$ cat src/rtl/exec_pkg.sv
// Shared types for the superscalar execute stage: ALU opcodes, branch kinds, FSM states.
package exec_pkg;

  typedef enum logic [3:0] {
    ALU_ADD = 4'd0,
    ALU_SUB = 4'd1,
    ALU_CMP = 4'd2,
    ALU_MUL = 4'd3,
    ALU_MOV = 4'd4,
    ALU_OR  = 4'd5,
    ALU_AND = 4'd6,
    ALU_NOT = 4'd7,
    ALU_LSL = 4'd8,
    ALU_LSR = 4'd9,
    ALU_ASR = 4'd10
  } alu_op_e;

  typedef enum logic [1:0] {
    BR_NONE = 2'd0,
    BR_BEQ  = 2'd1,
    BR_BGT  = 2'd2,
    BR_RET  = 2'd3
  } br_kind_e;

  typedef enum logic [1:0] {
    ST_IDLE  = 2'd0,
    ST_MBUSY = 2'd1,
    ST_HOLD  = 2'd2
  } state_e;

  function automatic logic is_mul_op(input logic [3:0] op);
    return op == ALU_MUL;
  endfunction

endpackage

$ cat src/rtl/superscalar_exec_stage_lane.sv
// One execute lane: combinational ALU plus branch resolution.
module exec_lane
  import exec_pkg::*;
#(
  parameter int XLEN = 32
) (
  input  logic            i_valid,
  input  logic [3:0]      i_alu_op,
  input  logic [1:0]      i_br_kind,
  input  logic [XLEN-1:0] i_opa,
  input  logic [XLEN-1:0] i_opb,
  input  logic [XLEN-1:0] i_br_target,
  output logic [XLEN-1:0] o_result,
  output logic            o_is_mul,
  output logic            o_taken,
  output logic [XLEN-1:0] o_target
);

  localparam int SHW = $clog2(XLEN);

  logic [SHW-1:0] w_shamt;
  logic           w_cond;

  assign w_shamt = i_opb[SHW-1:0];

  always_comb begin
    o_result = '0;
    case (alu_op_e'(i_alu_op))
      ALU_ADD: o_result = i_opa + i_opb;
      ALU_SUB: o_result = i_opa - i_opb;
      ALU_CMP: o_result = i_opa - i_opb;
      ALU_MUL: o_result = i_opa * i_opb;
      ALU_MOV: o_result = i_opb;
      ALU_OR:  o_result = i_opa | i_opb;
      ALU_AND: o_result = i_opa & i_opb;
      ALU_NOT: o_result = ~i_opa;
      ALU_LSL: o_result = i_opa << w_shamt;
      ALU_LSR: o_result = i_opa >> w_shamt;
      ALU_ASR: o_result = $signed(i_opa) >>> w_shamt;
      default: o_result = '0;
    endcase
  end

  always_comb begin
    w_cond = 1'b0;
    case (br_kind_e'(i_br_kind))
      BR_BEQ:  w_cond = (i_opa == i_opb);
      BR_BGT:  w_cond = ($signed(i_opa) > $signed(i_opb));
      BR_RET:  w_cond = 1'b1;
      default: w_cond = 1'b0;
    endcase
  end

  assign o_taken  = i_valid & w_cond;
  assign o_target = (br_kind_e'(i_br_kind) == BR_RET) ? i_opa : i_br_target;
  assign o_is_mul = i_valid & is_mul_op(i_alu_op);

endmodule

$ cat src/rtl/superscalar_exec_stage.sv
// N-lane registered execute stage: holds one result bundle, stretches MUL bundles to MUL_LAT
// cycles, squashes lanes younger than the oldest taken branch and emits a single redirect.
module superscalar_exec_stage
  import exec_pkg::*;
#(
  parameter int LANES   = 2,
  parameter int XLEN    = 32,
  parameter int MUL_LAT = 3
) (
  input  logic                  clk,
  input  logic                  rst,
  input  logic                  flush,
  input  logic [LANES-1:0]      in_valid,
  output logic                  in_ready,
  input  logic [LANES*XLEN-1:0] in_pc,
  input  logic [LANES*XLEN-1:0] in_opa,
  input  logic [LANES*XLEN-1:0] in_opb,
  input  logic [LANES*4-1:0]    in_alu_op,
  input  logic [LANES*2-1:0]    in_br_kind,
  input  logic [LANES*XLEN-1:0] in_br_target,
  output logic [LANES-1:0]      out_valid,
  input  logic                  out_ready,
  output logic [LANES*XLEN-1:0] out_result,
  output logic                  redirect_valid,
  output logic [XLEN-1:0]       redirect_pc
);

  localparam int CW = $clog2(MUL_LAT + 1);

  logic [LANES-1:0][XLEN-1:0] w_res;
  logic [LANES-1:0][XLEN-1:0] w_tgt;
  logic [LANES-1:0]           w_mul;
  logic [LANES-1:0]           w_taken;
  logic [LANES-1:0]           w_vld;
  logic                       w_redir_v;
  logic [XLEN-1:0]            w_redir_pc;
  logic                       w_fire;
  logic                       w_unused_pc;
  state_e                     w_state_nxt;
  logic [CW-1:0]              w_cnt_nxt;

  state_e                     r_state;
  logic [CW-1:0]              r_cnt;
  logic [LANES-1:0]           r_vld;
  logic [LANES-1:0][XLEN-1:0] r_res;
  logic                       r_redir_v;
  logic [XLEN-1:0]            r_redir_pc;

  // PCs are not needed: branch targets arrive precomputed.
  assign w_unused_pc = ^in_pc;

  genvar g;
  generate
    for (g = 0; g < LANES; g++) begin : g_lane
      exec_lane #(.XLEN(XLEN)) u_lane (
        .i_valid     (in_valid[g]),
        .i_alu_op    (in_alu_op[g*4 +: 4]),
        .i_br_kind   (in_br_kind[g*2 +: 2]),
        .i_opa       (in_opa[g*XLEN +: XLEN]),
        .i_opb       (in_opb[g*XLEN +: XLEN]),
        .i_br_target (in_br_target[g*XLEN +: XLEN]),
        .o_result    (w_res[g]),
        .o_is_mul    (w_mul[g]),
        .o_taken     (w_taken[g]),
        .o_target    (w_tgt[g])
      );
    end
  endgenerate

  // Walk oldest to youngest; the first taken lane stays valid, everything after it dies.
  always_comb begin
    w_vld      = '0;
    w_redir_v  = 1'b0;
    w_redir_pc = '0;
    for (int i = 0; i < LANES; i++) begin
      if (!w_redir_v) begin
        w_vld[i] = in_valid[i];
        if (w_taken[i]) begin
          w_redir_v  = 1'b1;
          w_redir_pc = w_tgt[i];
        end
      end
    end
  end

  assign in_ready = (r_state == ST_IDLE) | ((r_state == ST_HOLD) & out_ready);
  assign w_fire   = (|in_valid) & in_ready & ~flush;

  always_comb begin
    w_state_nxt = r_state;
    w_cnt_nxt   = r_cnt;
    case (r_state)
      ST_MBUSY: begin
        if (r_cnt <= CW'(1)) begin
          w_state_nxt = ST_HOLD;
          w_cnt_nxt   = '0;
        end else begin
          w_cnt_nxt = r_cnt - CW'(1);
        end
      end
      ST_HOLD: if (out_ready) w_state_nxt = ST_IDLE;
      default: ;
    endcase
    if (w_fire) begin
      w_state_nxt = (|w_mul) ? ST_MBUSY : ST_HOLD;
      w_cnt_nxt   = (|w_mul) ? CW'(MUL_LAT - 1) : '0;
    end
    if (flush) begin
      w_state_nxt = ST_IDLE;
      w_cnt_nxt   = '0;
    end
  end

  always_ff @(posedge clk or posedge rst) begin
    if (rst) begin
      r_state <= ST_IDLE;
      r_cnt   <= '0;
    end else begin
      r_state <= w_state_nxt;
      r_cnt   <= w_cnt_nxt;
    end
  end

  always_ff @(posedge clk or posedge rst) begin
    if (rst) begin
      r_vld      <= '0;
      r_res      <= '0;
      r_redir_v  <= 1'b0;
      r_redir_pc <= '0;
    end else if (w_fire) begin
      r_vld      <= w_vld;
      r_res      <= w_res;
      r_redir_v  <= w_redir_v;
      r_redir_pc <= w_redir_pc;
    end
  end

  assign out_valid      = ((r_state == ST_HOLD) & ~flush) ? r_vld : '0;
  assign out_result     = r_res;
  assign redirect_valid = (r_state == ST_HOLD) & out_ready & r_redir_v & ~flush;
  assign redirect_pc    = r_redir_pc;

endmodule

$ cat config.mk
export PLATFORM = ihp-sg13g2
export DESIGN_NAME = superscalar_exec_stage
export DESIGN_NICKNAME = d
export VERILOG_FILES = /design/src/rtl/exec_pkg.sv /design/src/rtl/superscalar_exec_stage_lane.sv /design/src/rtl/superscalar_exec_stage.sv
export SDC_FILE = /design/constraint.sdc
export NUM_CORES = 2
export LEC_CHECK = 0
export BUFFER_PORTS_ARGS = -buffer_cell sg13g2_buf_2
export CAP_MARGIN = 40
export CELL_PAD_IN_SITES_DETAIL_PLACEMENT = 1
export CELL_PAD_IN_SITES_GLOBAL_PLACEMENT = 2
export CORE_ASPECT_RATIO = 2
export CORE_MARGIN = 24
export CORE_UTILIZATION = 35
export DETAILED_ROUTE_END_ITERATION = 16
export PLACE_DENSITY = 0.8
export SLEW_MARGIN = 10
export SYNTH_ARGS = -nofsm -noshare
export SYNTH_HDL_FRONTEND = slang
export SYNTH_SLANG_ARGS = --single-unit
$ cat constraint.sdc
create_clock -name clk -period 4.3 [get_ports clk]
set_input_delay 0.215 -clock clk [delete_from_list [all_inputs] [get_ports clk]]
set_output_delay 0.215 -clock clk [all_outputs]
set_load 0.01 [all_outputs]
==> results.toml <==
[route]
drc = 0
routedWlPerCell_um = 36.9
vias_per_cell = 6.76
first_pass_iters = 8
dr_total_vias = 96500
routed_wl_um = 527000
antenna_left = 0
drt_iter0_drc = 10100

[floorplan]
coreArea_um2 = 332000
start_util = 0.352
nWellTaps = 0
dieArea_um2 = 394000
io_pins = 374
rows = 215
die_w_um = 456
die_h_um = 865

[setup_path]
r2r_setup_slack_ns = 1.20
crit_end = "out_result[29]$_DFFE_PP0P_"
r2r_start = "r_state[0]$_DFFE_PP0P_"
rr_endpoint = "out_result[55]$_DFFE_PP0P_"
cpMostUsedCell = "buf_1"
rr_worst_depth = 11
cp_slowest_cell = "a221oi_1"
critPathKind = "input port to register"
required_ns = 4.42
startpoint_type = "input port"
cp.arrival_ns = 5.41
cpPeakStageDelay_ns = 0.46
path_max_fanout = 8
startpoint = "in_opa[3]"
cp-end-kind = "register"

[sta]
period_minus_slack_ns = 5.29
fin_ws_ns = -0.992
fmax_mhz = 189
slew_headroom = 0.626
grt_setup_unrepaired = "yes"
clock_skew_ns = 0.0108
whs_ns = 0.169
finalHoldViolCount = 0
maxSlewViolCount = 0
tightest_slew_ns = 0.939
setup_violations = 57
drv_fanout = 1
finalCritPeriodShare = 1.23

[flow_run]
maxCapViolations = 0

[clock_tree]
path_clk_slew_ns = 0.04
clockBufferDepth = 2
htreeDepth = 4
clkSinkCount = 103
cts_tree = "built"
clk_latency_ns = 0.25
cts_buffers = 17
cts_hold_repair.buffers = 0
cts-root-buf = "buf_16"

[synth]
ys_types = 38
synth_area_leaders = "xnor2_1 (18%), nand2_1 (11%), o21ai_1 (8.7%), a21oi_1 (6.3%), xor2_1 (6.2%)"
netlist.area_leader.share = 0.177
synth_fp_nets = 11300
synth_area_um2 = 117000
synth_area_per_cell_um2 = 10.6
synthCells = 11100
ys.flop_type = "dfrbpq_1"
ys_ff_latch = 103
yosysWarnings = 1
yosysTopAreaCell = "xnor2_1"
synth.most_common_cell = "nand2_1"
yosysSeqAreaShare = 0.0432
synth_common_cells = "nand2_1 (1792), xnor2_1 (1423), o21ai_1 (1114)"

[worst_hold_path]
hold_class = "input port to register"
hold_depth = 3

[final_layout]
final_net_count = 14500
areaGrowthSynthToFinish_pct = 23.8
antenna_cells = 0
drive_gt1_frac = 0.0900
postLayoutCellArea_um2 = 144000

[global_routing]
grt_max_degree = 17
grt_usage = 0.164
grt_pass1_wl_um = 730000
grt_pass1_vias = 85900
antenna_found_initial = 1
grt-ovfl-total = 0

[placement]
place_congestion = 0.674
dp_hpwl_um = 450000
placed_area_um2 = 137000
portBuffers = 309

[outcome]
violations = "fanout limit, setup timing"
outcome = "finished, violations left"
## worst min-delay path by stage
| stage | startpoint | end | slack, ns |
|---|---|---|---|
| after detailed placement | out_result[12]$_DFFE_PP0P_ | out_result[12]$_DFFE_PP0P_ | 0.28 |
| after global routing | in_br_target[47] | redirect_pc[15]$_DFFE_PP0P_ | 0.08 |
| after global placement | out_result[8]$_DFFE_PP0P_ | out_result[8]$_DFFE_PP0P_ | 0.28 |
| after floorplan | r_vld[1]$_DFFE_PP0P_ | r_vld[1]$_DFFE_PP0P_ | 0.26 |
| after CTS | in_br_target[47] | redirect_pc[15]$_DFFE_PP0P_ | 0.08 |
| final | in_br_target[53] | redirect_pc[21]$_DFFE_PP0P_ | 0.17 |
## cell type report
type	count	area, um2
flip-flops and latches	103	5050
fillers	27300	187000
inverters	360	1960
repair buffers	4535	40300
multi-input cells	9247	96400
clock inverters	9	49.0
clock buffers	17	771
## registers in the layout, summed over array words and instances (netlist names)
| name | cells |
|---|---|
| r_redir_v | 1 |
| redirect_pc | 32 |
| r_cnt | 2 |
| out_result | 64 |
| r_vld | 2 |
| r_state | 2 |
## layout by cell type, fill, tap and decap left out, types with 29 or more instances in the layout
cell	instances
a21o_1	211
a21oi_1	757
a21oi_2	58
a221oi_1	198
a22oi_1	344
and2_1	301
and3_1	48
and4_1	29
buf_1	3439
buf_16	54
buf_2	711
buf_4	114
buf_8	234
dfrbpq_1	103
inv_1	368
mux2_1	215
nand2_1	1747
nand2_2	54
nand2b_1	194
nand3_1	198
nand3b_1	37
nand4_1	198
nor2_1	891
nor2b_1	162
nor3_1	144
nor4_1	37
o21ai_1	1114
or2_1	255
or3_1	43
xnor2_1	1423
xor2_1	497
## stage by stage
stage | util | setup TNS, ns | setup slack, ns | instances
2_1_floorplan | - | 0 | 0.154 | 11100
3_3_place_gp | 0.413 | -39.19 | -1.51 | 13800
3_5_place_dp | 0.413 | -47.34 | -1.57 | 13800
4_1_cts | 0.432 | -6.41 | -0.620 | 14200
5_1_grt | 0.436 | -30.73 | -1.45 | 14300
6_report | 0.436 | -18.10 | -0.992 | 14300
## what timing repair did
action | in CTS | in global routing
setup buffers | 352 | 115
resized for setup | 422 | 113
endpoints found under the setup margin | 56 | 59
hold endpoints to repair | 0 | 0
pin swaps | 373 | 259
## cell families after synthesis
group	count (synthesis)	share of synthesized area
AO/OA/AOI/OAI	2684	0.230
XOR/XNOR	1920	0.239
buffers and inverters	1710	0.136
flip-flops	103	0.0432
multiplexers	233	0.0391
AND/OR/NAND/NOR	4410	0.312
## critical path: cells and delay by family
family                 cells  cell delay, ns
buffers and inverters     15            1.72
AO/OA/AOI/OAI              9            1.38
XOR/XNOR                   6            1.06
AND/OR/NAND/NOR            9            1.03
## routing by layer
metal	GRT usage	wire length [um]	vias up
Metal5	0	522	-
Metal4	0.0945	123000	166
Metal3	0.160	149000	8214
Metal2	0.439	255000	45000
Metal1	-	-	43100
Power is not shown: default switching activity piles up to over one toggle a cycle in this logic, so the estimate is an artifact.
